[src/rtl/pool_relu_stream.sv]
// Per-lane max/average pooling over POOL_K beats, then an optional ReLU, on a valid/ready output register.
// Build option POOL_RELU_LEAKY_EN: a negative ReLU input becomes value >>> 3 instead of 0.
`ifndef CNN_XLEN
`define CNN_XLEN 16
`endif

module pool_relu_stream #(
  parameter int DATA_WID = `CNN_XLEN,
  parameter int LANES    = 4,
  parameter int POOL_K   = 4,
  parameter int LOG2_K   = 2
) (
  input  logic                      clk_i,
  input  logic                      reset_i,
  input  logic                      cfg_avg_i,
  input  logic                      cfg_relu_en_i,
  input  logic                      in_valid_i,
  output logic                      in_ready_o,
  input  logic [LANES*DATA_WID-1:0] in_data_i,
  input  logic                      in_last_i,
  output logic                      out_valid_o,
  input  logic                      out_ready_i,
  output logic [LANES*DATA_WID-1:0] out_data_o,
  output logic                      out_partial_o
);

  localparam int AW = DATA_WID + LOG2_K;
  localparam logic [LOG2_K:0] CNT_LAST = (LOG2_K + 1)'(POOL_K - 1);

  logic [LOG2_K:0]           cnt_q;
  logic                      avg_q;
  logic                      relu_q;
  logic signed [AW-1:0]      acc_q [LANES];
  logic                      out_valid_q;
  logic [LANES*DATA_WID-1:0] out_data_q;
  logic                      out_partial_q;

  logic signed [AW-1:0]       x_ext    [LANES];
  logic signed [AW-1:0]       acc_d    [LANES];
  logic signed [DATA_WID-1:0] pool_res [LANES];
  logic signed [DATA_WID-1:0] act_res  [LANES];
  logic [LANES*DATA_WID-1:0]  out_data_d;
  logic                       accept;
  logic                       first_beat;
  logic                       close_win;
  logic                       mode_avg;
  logic                       mode_relu;

  // The first beat of a window uses the live cfg inputs; later beats use the latched copy.
  always_comb begin
    in_ready_o = !(out_valid_q && !out_ready_i);
    accept     = in_valid_i && in_ready_o;
    first_beat = (cnt_q == '0);
    mode_avg   = first_beat ? cfg_avg_i : avg_q;
    mode_relu  = first_beat ? cfg_relu_en_i : relu_q;
    close_win  = accept && ((cnt_q == CNT_LAST) || in_last_i);
  end

  always_comb begin
    out_data_d = '0;
    for (int i = 0; i < LANES; i++) begin
      x_ext[i] = {{LOG2_K{in_data_i[i*DATA_WID + DATA_WID - 1]}},
                  in_data_i[i*DATA_WID +: DATA_WID]};
      if (first_beat) begin
        acc_d[i] = x_ext[i];
      end else if (mode_avg) begin
        acc_d[i] = acc_q[i] + x_ext[i];
      end else begin
        acc_d[i] = (x_ext[i] > acc_q[i]) ? x_ext[i] : acc_q[i];
      end
      pool_res[i] = mode_avg ? DATA_WID'(acc_d[i] >>> LOG2_K) : DATA_WID'(acc_d[i]);
      if (mode_relu && pool_res[i][DATA_WID-1]) begin
`ifdef POOL_RELU_LEAKY_EN
        act_res[i] = pool_res[i] >>> 3;
`else
        act_res[i] = '0;
`endif
      end else begin
        act_res[i] = pool_res[i];
      end
      out_data_d[i*DATA_WID +: DATA_WID] = act_res[i];
    end
  end

  always_ff @(posedge clk_i or posedge reset_i) begin
    if (reset_i) begin
      cnt_q         <= '0;
      avg_q         <= 1'b0;
      relu_q        <= 1'b0;
      out_valid_q   <= 1'b0;
      out_data_q    <= '0;
      out_partial_q <= 1'b0;
      for (int i = 0; i < LANES; i++) acc_q[i] <= '0;
    end else begin
      if (accept) begin
        cnt_q <= close_win ? '0 : cnt_q + 1'b1;
        if (first_beat) begin
          avg_q  <= cfg_avg_i;
          relu_q <= cfg_relu_en_i;
        end
        for (int i = 0; i < LANES; i++) acc_q[i] <= acc_d[i];
      end
      // A closing window reloads the output even in the cycle the old result drains.
      if (close_win) begin
        out_valid_q   <= 1'b1;
        out_data_q    <= out_data_d;
        out_partial_q <= (cnt_q != CNT_LAST);
      end else if (out_ready_i) begin
        out_valid_q <= 1'b0;
      end
    end
  end

  assign out_valid_o   = out_valid_q;
  assign out_data_o    = out_data_q;
  assign out_partial_o = out_partial_q;

endmodule

[config.mk]
export PLATFORM = ihp-sg13g2
export DESIGN_NAME = pool_relu_stream
export DESIGN_NICKNAME = d
export VERILOG_FILES = /design/src/rtl/pool_relu_stream.sv
export SDC_FILE = /design/constraint.sdc
export NUM_CORES = 1
export LEC_CHECK = 0
export ABC_AREA = 1
export BUFFER_PORTS_ARGS = -buffer_cell sg13g2_buf_2
export CORE_UTILIZATION = 35
export CTS_CLUSTER_DIAMETER = 120
export DETAILED_ROUTE_END_ITERATION = 8
export GPL_ROUTABILITY_DRIVEN = 0
export GPL_TIMING_DRIVEN = 0
export PLACE_DENSITY = 0.51
export SYNTH_ARGS = -nofsm -noshare
export SYNTH_HDL_FRONTEND = slang
export SYNTH_SLANG_ARGS = --single-unit
[constraint.sdc]
create_clock -name clk_i -period 8.6 [get_ports clk_i]
set_clock_uncertainty 0.1 [all_clocks]
set_input_delay 1.72 -clock clk_i [delete_from_list [all_inputs] [get_ports clk_i]]
set_output_delay 1.72 -clock clk_i [all_outputs]
set_load 0.02 [all_outputs]
==> results of run 1 <==
## logic make-up after synthesis
group,Yosys count,synth area share
DFF,143,0.292
and+or+nand+nor,1121,0.383
AOI/OAI and AO/OA,443,0.172
buffers and inverters,403,0.141
muxes,4,0.00303
xor gates and xnor gates,16,0.00968
## report_power, final
| group | internal [mW] | total (mW) | switching [mW] |
|---|---|---|---|
| clock | 0.558 | 0.840 | 0.280 |
| combinational | 0.936 | 2.67 | 1.73 |
| sequential | 1.31 | 1.44 | 0.124 |
## worst register-to-register path, stage by stage (launching register included)
cell           delay, ps
dfrbpq_1             180
buf_1                140
inv_1                260
nor2_1               110
a21oi_1               90
buf_16               120
buf_1                260
inv_4                 60
buf_1                240
buf_1                230
buf_1                330
buf_1                250
buf_1                310
buf_1                250
buf_1                390
dlygate4sd2_1        390
buf_1                360
a21oi_1              160
nand2_1              100
nand2_1               60
## stage by stage
stage	setup slack, ps	instance area, um^2	hold WS (ps)	total power [mW]	cells
floorplan	4130	24000	168	3.17	2130
global placement	2590	25100	181	3.96	2252
detailed placement	3070	25900	182	4.07	2364
CTS	3500	27500	193	4.92	2428
global route	3300	27500	209	5.27	2428
finish	3370	27500	189	4.95	2428
## Yosys cell counts, types with 6 or more instances
| cell | n |
|---|---|
| nand2_1 | 578 |
| a21oi_1 | 255 |
| inv_1 | 247 |
| o21ai_1 | 157 |
| nor2_1 | 145 |
| dfrbpq_1 | 143 |
| nand3_1 | 139 |
| nand2_2 | 111 |
| buf_1 | 69 |
| nand2b_1 | 44 |
| nor3_1 | 29 |
| buf_8 | 27 |
| and2_1 | 17 |
| buf_4 | 17 |
| nor2b_1 | 17 |
| inv_2 | 16 |
| nand3b_1 | 15 |
| a21o_1 | 13 |
| buf_2 | 13 |
| xnor2_1 | 12 |
| a22oi_1 | 11 |
| nand4_1 | 9 |
| buf_16 | 7 |
| and3_1 | 6 |
| nor4_1 | 6 |
## final cells by class
type | instances | share of cell area
plain buffers | 137 | 0.0683
clock buffers | 49 | 0.0547
clock inverters | 15 | 0.00297
inverters | 266 | 0.0543
multi-input cells | 1584 | 0.495
flip-flops and latches | 143 | 0.255
repair buffers | 234 | 0.0698
## layer usage
| layer | wire length (um) | GRT usage |
|---|---|---|
| Metal5 | 317 | 0.00109 |
| Metal4 | 5510 | 0.00682 |
| Metal3 | 37900 | 0.202 |
| Metal2 | 37400 | 0.276 |
## state kept, by name, summed over array words and instances, names as in the netlist
signal,cells
out_valid_o,1
out_data_o,64
relu_q,1
avg_q,1
out_partial_o,1
cnt_q,3
acc_q,72
## worst min path at each step
stage	start	slack (ps)	cells past startpoint	end
floorplan	cnt_q[2]	170	1	cnt_q[2]
global placement	out_data_o[7]	180	2	out_data_o[7]
detailed placement	out_data_o[19]	180	2	out_data_o[19]
CTS	cnt_q[2]	190	1	cnt_q[2]
global route	out_data_o[7]	210	2	out_data_o[7]
finish	out_data_o[9]	190	2	out_data_o[9]
==> results.ini, run 1 <==
[global_route]
first_global_vias=14800
grt_usage=0.120
antenna_found_initial=0
grt_overflow=0
grt_max_degree=17
grt_first_pass_wirelength_um=116000

[critical_path]
worstSetupPathType=primary input to flop
end_kind=flop
arrival_ps=5390
reg2reg_from=avg_q
regToRegEndpoint=out_data_o[44]
slowest_delay_ps=390
reg2reg_depth=19
path_depth=17
startpoint=cfg_avg_i
path_max_fanout=8
cp.required_ps=8760
crit_family=buffers and inverters
rrSetupSlack_ps=4100
cp-start-kind=primary input
path_buf_inv=13
cpMaxStageDelayCell=buf_1
crit_path_end=out_data_o[44]
crit_top_cell=buf_1
worstPathCellList=buf_2 -> a21oi_1 -> buf_16 -> buf_1 -> inv_4 -> buf_1 -> buf_1 -> buf_1 -> buf_1 -> buf_1 -> buf_1 -> buf_1 -> dlygate4sd2_1 -> buf_1 -> a21oi_1 -> nand2_1 -> nand2_1

[flow_run]
maxCapViolCount=0

[clocking]
h-tree-depth=5
max-clock-path-buffers=3
cts_root_buf=buf_8
clock_latency_ps=390
numCtsBuffers=49
cts_tree=done
cts_resized=0
post-cts-setup-buffers=0
hold_buffers=0
path_clk_slew_ps=30
cts_num_sinks=143

[finish]
mostFrequentLayoutCell=nand2_1
final_nets=2486
n_fill_cell=4516
num_antenna_cells=0
most-common-layout-cells=578 x nand2_1, 262 x inv_1, 255 x a21oi_1, 181 x buf_1, 157 x o21ai_1
multi_input_area_um2=13600
utilization=0.410
syn2layout_area_growth_pct=14.6
seq_area_um2=7010
drive_above_1_share=0.154

[sta]
worstMarginPinSlew_ps=494
tns_ps=0
fin_crit_ps=5230
slew_viol_final=0
relSlewSlack=0.803
drv_fanout=1
setup_viol=0
hold_viol_final=0
fmax_mhz=191
fin_crit_sh=0.608
rsz0062_at_grt=false

[synth]
avgSynthCellArea_um2=11.3
yosys-top-cells-area=dfrbpq_1 29%, nand2_1 17%, a21oi_1 9.6%
synth_warnings=1
synth_top_area_frac=0.292
ys_ff_latch=143
synth_top_flop_cell=dfrbpq_1
synth_nets=2201
seq_area_frac_synth=0.292
synth_top_cell_by_area=dfrbpq_1
syn_area_um2=24000
syn_inst=2130
synth_cell_types=33

[floorplan]
die_h_um=297
taps=0
coreArea_um2=67100
rows=68
start_util=0.357
io_pins=138
die_w_um=297
die_area_um2=88100

[pwr]
power.density_nw_per_um2=180
p_leak_nw=2580
peakVddDrop_mv=3.59

[status]
violations=fanout limit
status=finished, violations left

[placement]
hpwl_um=65800
numPortBuffers=122

[drt]
routed_wl_um=81100
dr.pass1.iters=5
postRouteAntennaNets=0
vias=15100
first_iter_violations=875
viasPerCell=6.21
route.detailed.drc=0
routedWlPerCell_um=33.4

[hold_path]
hp-class=flop to flop

Power figures use the tool's default switching activity.
==> run 2: changes to the inputs <==
--- a/config.mk
+++ b/config.mk
@@ -12,7 +12,7 @@
 export DETAILED_ROUTE_END_ITERATION = 8
 export GPL_ROUTABILITY_DRIVEN = 0
 export GPL_TIMING_DRIVEN = 0
-export PLACE_DENSITY = 0.51
+export PLACE_DENSITY = 0.53
 export SYNTH_ARGS = -nofsm -noshare
 export SYNTH_HDL_FRONTEND = slang
 export SYNTH_SLANG_ARGS = --single-unit
==> constraint.sdc (replaced) <==
create_clock -name clk_i -period 4.45 [get_ports clk_i]
set_clock_uncertainty 0.1 [all_clocks]
set_input_delay 0.89 -clock clk_i [delete_from_list [all_inputs] [get_ports clk_i]]
set_output_delay 0.89 -clock clk_i [all_outputs]
set_load 0.02 [all_outputs]
==> results.ini, run 2 (synthesis results as in run 1) <==
[status]
status=finished, violations left
violations=fanout limit

[clocking]
h-tree-depth=5
max-clock-path-buffers=3
cts_tree=done
path_clk_slew_ps=30
cts_root_buf=buf_8
hold_buffers=0
cts_num_sinks=143
post-cts-setup-buffers=0
clock_latency_ps=390
numCtsBuffers=49

[critical_path]
worstPathCellList=buf_1 -> inv_1 -> nor2_1 -> a21oi_1 -> buf_16 -> buf_1 -> inv_4 -> buf_1 -> buf_1 -> buf_1 -> buf_1 -> buf_1 -> buf_1 -> buf_2 -> dlygate4sd2_1 -> buf_2 -> a21oi_1 -> nand2_1 -> nand2_1
cpMaxStageDelayCell=dlygate4sd2_1
path_buf_inv=14
end_kind=flop
reg2reg_depth=19
cp-start-kind=flop
slowest_delay_ps=350
crit_top_cell=buf_1
crit_family=buffers and inverters
arrival_ps=4260
worstSetupPathType=flop to flop
path_depth=19
path_max_fanout=8
cp.required_ps=4610

[finish]
syn2layout_area_growth_pct=14.6
drive_above_1_share=0.155
seq_area_um2=7010
regMostFlops=acc_q
largest_reg_flops=72
mostFrequentLayoutCell=nand2_1
most-common-layout-cells=578 x nand2_1, 262 x inv_1, 255 x a21oi_1, 178 x buf_1, 157 x o21ai_1
utilization=0.410
multi_input_area_um2=13600
n_fill_cell=4565
final_nets=2485
num_antenna_cells=0

[sta]
rsz0062_at_grt=false
fmax_mhz=244
setup_viol=0
slew_viol_final=0
setup_slack_ps=352
fin_hold_ws_ps=188
worstMarginPinSlew_ps=552
relSlewSlack=0.780
drv_fanout=1
fin_crit_ps=4100
hold_viol_final=0
fin_crit_sh=0.921

[global_route]
grt_overflow=0
grt_usage=0.118
grt_first_pass_wirelength_um=114000
antenna_found_initial=0
first_global_vias=14700
grt_max_degree=17

[floorplan]
taps=0
io_pins=138
start_util=0.357
coreArea_um2=67100
die_h_um=297
rows=68
die_area_um2=88100
die_w_um=297

[drt]
viasPerCell=6.20
route.detailed.drc=0
postRouteAntennaNets=0
first_iter_violations=920
routedWlPerCell_um=33.1
routed_wl_um=80300
dr.pass1.iters=5
vias=15000

[hold_path]
hp-class=flop to flop
holdPathStages=2

[pwr]
pwr-share-clk=0.169
p_sw_frac=0.432
p_leak_nw=2580
pwr-share-seq=0.290
switching_power_mw=4.12
total_power_mw=9.55
comb_power_share=0.541
peakVddDrop_mv=17.4
power.density_nw_per_um2=347
cell_internal_pwr_mw=5.43

[placement]
hpwl_um=65000
numPortBuffers=122
place_ws_ps=-246

[flow_run]
maxCapViolCount=0

==> run 2: worst paths after layout <==
kind / endpoint / from / slack, ps
min in group asynchronous: acc_q[66] / reset_i / 1120
setup reg to reg: out_data_o[44] / avg_q / 350
hold / removal: out_data_o[9] / out_data_o[9] / 190
hold reg to reg: out_data_o[9] / out_data_o[9] / 190
setup / recovery: out_data_o[44] / avg_q / 350
max in group asynchronous: acc_q[26] / reset_i / 2540
==> run 2: what timing repair did <==
item                                   in CTS  in global routing
endpoints found under the hold margin       0                  0
setup endpoints to repair                   0                 16
gates resized for setup                     0                  2
==> run 2: per-layer routing <==
layer   vias up  global-route usage  routed length (um)
Metal2     6994               0.272               37200
Metal1     7473                   -                   -
Metal4        8             0.00590                5170
Metal3      571               0.202               37800
Metal5        -            0.000271                 139
==> run 2: layout make-up <==
cell class	instances	area share
clock inverter	15	0.00297
clock buffer	49	0.0547
inverter	266	0.0543
timing repair buffer	233	0.0697
buffer	137	0.0683
multi-input combinational	1584	0.495
sequential	143	0.255
==> run 2: worst register-to-register path, stage delays in order (launching register included) <==
cell	delay (ps)
dfrbpq_1	180
buf_1	130
inv_1	220
nor2_1	100
a21oi_1	90
buf_16	120
buf_1	260
inv_4	80
buf_1	230
buf_1	210
buf_1	300
buf_1	250
buf_1	340
buf_1	250
buf_2	240
dlygate4sd2_1	350
buf_2	250
a21oi_1	120
nand2_1	80
nand2_1	60
==> run 2: metrics by stage <==
step	cells	instance area (um^2)	TNS (ps)
after floorplan	2130	24000	0
after global placement	2252	25100	-87380
after detailed placement	2363	25900	-2930
after CTS	2427	27500	0
after global routing	2427	27500	0
final	2427	27500	0
==> run 2: power by group through the flow <==
stage               combinational (mW)  sequential, mW  clock (mW)
finish                            5.16            2.77        1.62
global route                      5.67            2.82        1.69
CTS                               5.10            2.77        1.62
floorplan                         3.23            2.89           0
global placement                  4.83            2.80           0
detailed placement                5.08            2.78           0
==> run 3: changes to the inputs <==
--- a/config.mk
+++ b/config.mk
@@ -13,6 +13,7 @@
 export GPL_ROUTABILITY_DRIVEN = 0
 export GPL_TIMING_DRIVEN = 0
 export PLACE_DENSITY = 0.53
+export SKIP_CTS_REPAIR_TIMING = 1
 export SYNTH_ARGS = -nofsm -noshare
 export SYNTH_HDL_FRONTEND = slang
 export SYNTH_SLANG_ARGS = --single-unit
==> constraint.sdc (replaced) <==
create_clock -name clk_i -period 3.75 [get_ports clk_i]
set_clock_uncertainty 0.1 [all_clocks]
set_input_delay 0.75 -clock clk_i [delete_from_list [all_inputs] [get_ports clk_i]]
set_output_delay 0.75 -clock clk_i [all_outputs]
set_load 0.02 [all_outputs]
==> results.ini, run 3 (synthesis results as in run 1) <==
[status]
status=finished, violations left
violations=fanout limit

[finish]
largest_reg_flops=72
stdcell_count=2427
final_nets=2485
utilization=0.410
drive_above_1_share=0.159
regMostFlops=acc_q
most-common-layout-cells=578 x nand2_1, 261 x inv_1, 255 x a21oi_1, 170 x buf_1, 157 x o21ai_1
n_fill_cell=4563
final_area_um2=27500
mostFrequentLayoutCell=nand2_1
num_antenna_cells=0
syn2layout_area_growth_pct=14.7

[critical_path]
worstSetupPathType=flop to flop
crit_path_end=out_data_o[25]
path_max_fanout=8
cp.required_ps=3920
cp-start-kind=flop
cpMaxStageDelayCell=buf_1
regToRegEndpoint=out_data_o[25]
slowest_delay_ps=320
rrSetupSlack_ps=220
crit_top_cell=buf_1
arrival_ps=3700
reg2reg_depth=18
end_kind=flop
path_buf_inv=12
path_depth=18
startpoint=avg_q
crit_family=buffers and inverters
reg2reg_from=avg_q
worstPathCellList=buf_1 -> inv_2 -> nor2_1 -> a21oi_1 -> buf_16 -> buf_2 -> buf_16 -> buf_2 -> buf_16 -> buf_1 -> buf_8 -> buf_1 -> buf_1 -> buf_2 -> a21oi_1 -> nor3_1 -> nand2_2 -> nand2_2

[pwr]
pwr-share-clk=0.169
switching_power_mw=4.90
total_power_mw=11.4
comb_power_share=0.542
power.density_nw_per_um2=413
peakVddDrop_mv=20.5
cell_internal_pwr_mw=6.45
pwr-share-seq=0.290
p_leak_nw=2580
p_sw_frac=0.432

[drt]
route.detailed.drc=0
postRouteAntennaNets=0
dr.pass1.iters=5
viasPerCell=6.20
first_iter_violations=941
routed_wl_um=80400
vias=15000
routedWlPerCell_um=33.1

[sta]
fin_crit_ps=3530
fmax_mhz=283
worstMarginPinSlew_ps=520
setup_viol=0
rsz0062_at_grt=false
relSlewSlack=0.793
hold_viol_final=0
drv_fanout=1
slew_viol_final=0
fin_crit_sh=0.942

[global_route]
grt_first_pass_wirelength_um=114000
grt_use_metal2=0.272
grt_max_degree=17
grt_overflow=0
use_metal4=0.00590
first_global_vias=14700
grt_usage=0.118
top_usage_layer=Metal2
use_metal3=0.202
antenna_found_initial=0

[placement]
placed_area_um2=25900
numPortBuffers=122
dp.cells=2363
hpwl_um=65000

[floorplan]
start_util=0.357
taps=0
die_h_um=297
die_area_um2=88100
coreArea_um2=67100
die_w_um=297
io_pins=138
rows=68

[clocking]
cts_num_sinks=143
path_clk_slew_ps=30
cts_tree=done
numCtsBuffers=49
clock_latency_ps=390
h-tree-depth=5
max-clock-path-buffers=3
cts_root_buf=buf_8

[hold_path]
hp-class=flop to flop

[flow_run]
maxCapViolCount=0

==> run 3: cell count changes in the layout (fill, tap and decap cells not counted) <==
cell    change
buf_1       -8
buf_2       +7
nor3_2      +1
inv_1       -1
inv_2       +1
nor3_1      -1
buf_4       +1
==> run 3: per-stage QoR <==
stage | setup WS [ps] | TNS (ps) | hold slack, ps
final | 217 | 0 | 188
after global routing | 94.5 | 0 | 202
after global placement | -1270 | -167460 | 182
after detailed placement | -806 | -24030 | 183
after floorplan | 253 | 0 | 168
after CTS | -635 | -15020 | 190
==> run 3: power groups by stage <==
stage	logic (mW)	clock network [mW]	registers [mW]
4_1_cts	6.05	1.92	3.29
5_1_grt	6.74	2.00	3.34
3_3_place_gp	5.73	0	3.32
2_1_floorplan	3.84	0	3.43
6_report	6.15	1.92	3.29
3_5_place_dp	6.03	0	3.30
==> run 3: final cells by class <==
type	instances	area [um^2]	area share
multi-input combinational	1584	13600	0.495
inverter	266	1500	0.0543
buffer	137	1880	0.0683
timing repair buffer	233	1930	0.0703
clock inverter	15	81.6	0.00297
sequential	143	7010	0.255
clock buffer	49	1500	0.0547
==> run 3: routing by layer <==
| metal | vias to the layer above | routed length [um] |
|---|---|---|
| Metal1 | 7467 | - |
| Metal4 | 11 | 4750 |
| Metal2 | 7025 | 37700 |
| Metal5 | - | 141 |
| Metal3 | 539 | 37800 |
==> run 3: worst reg2reg max path: cells and delay by family (launching register included) <==
family                 cells  stage delay (ps)
buffers and inverters     12             2390
and+or+nand+nor            4              480
AOI/OAI and AO/OA          2              260
DFF                        1              180
==> run 3: how the worst min path moves through the flow <==
| stage | startpoint | endpoint | slack (ps) | depth (start not counted) |
|---|---|---|---|---|
| CTS | cnt_q[2] | cnt_q[2] | 190 | 1 |
| detailed placement | out_data_o[19] | out_data_o[19] | 180 | 2 |
| floorplan | cnt_q[2] | cnt_q[2] | 170 | 1 |
| global route | out_data_o[27] | out_data_o[27] | 200 | 2 |
| global placement | out_data_o[10] | out_data_o[10] | 180 | 2 |
| finish | out_data_o[9] | out_data_o[9] | 190 | 2 |
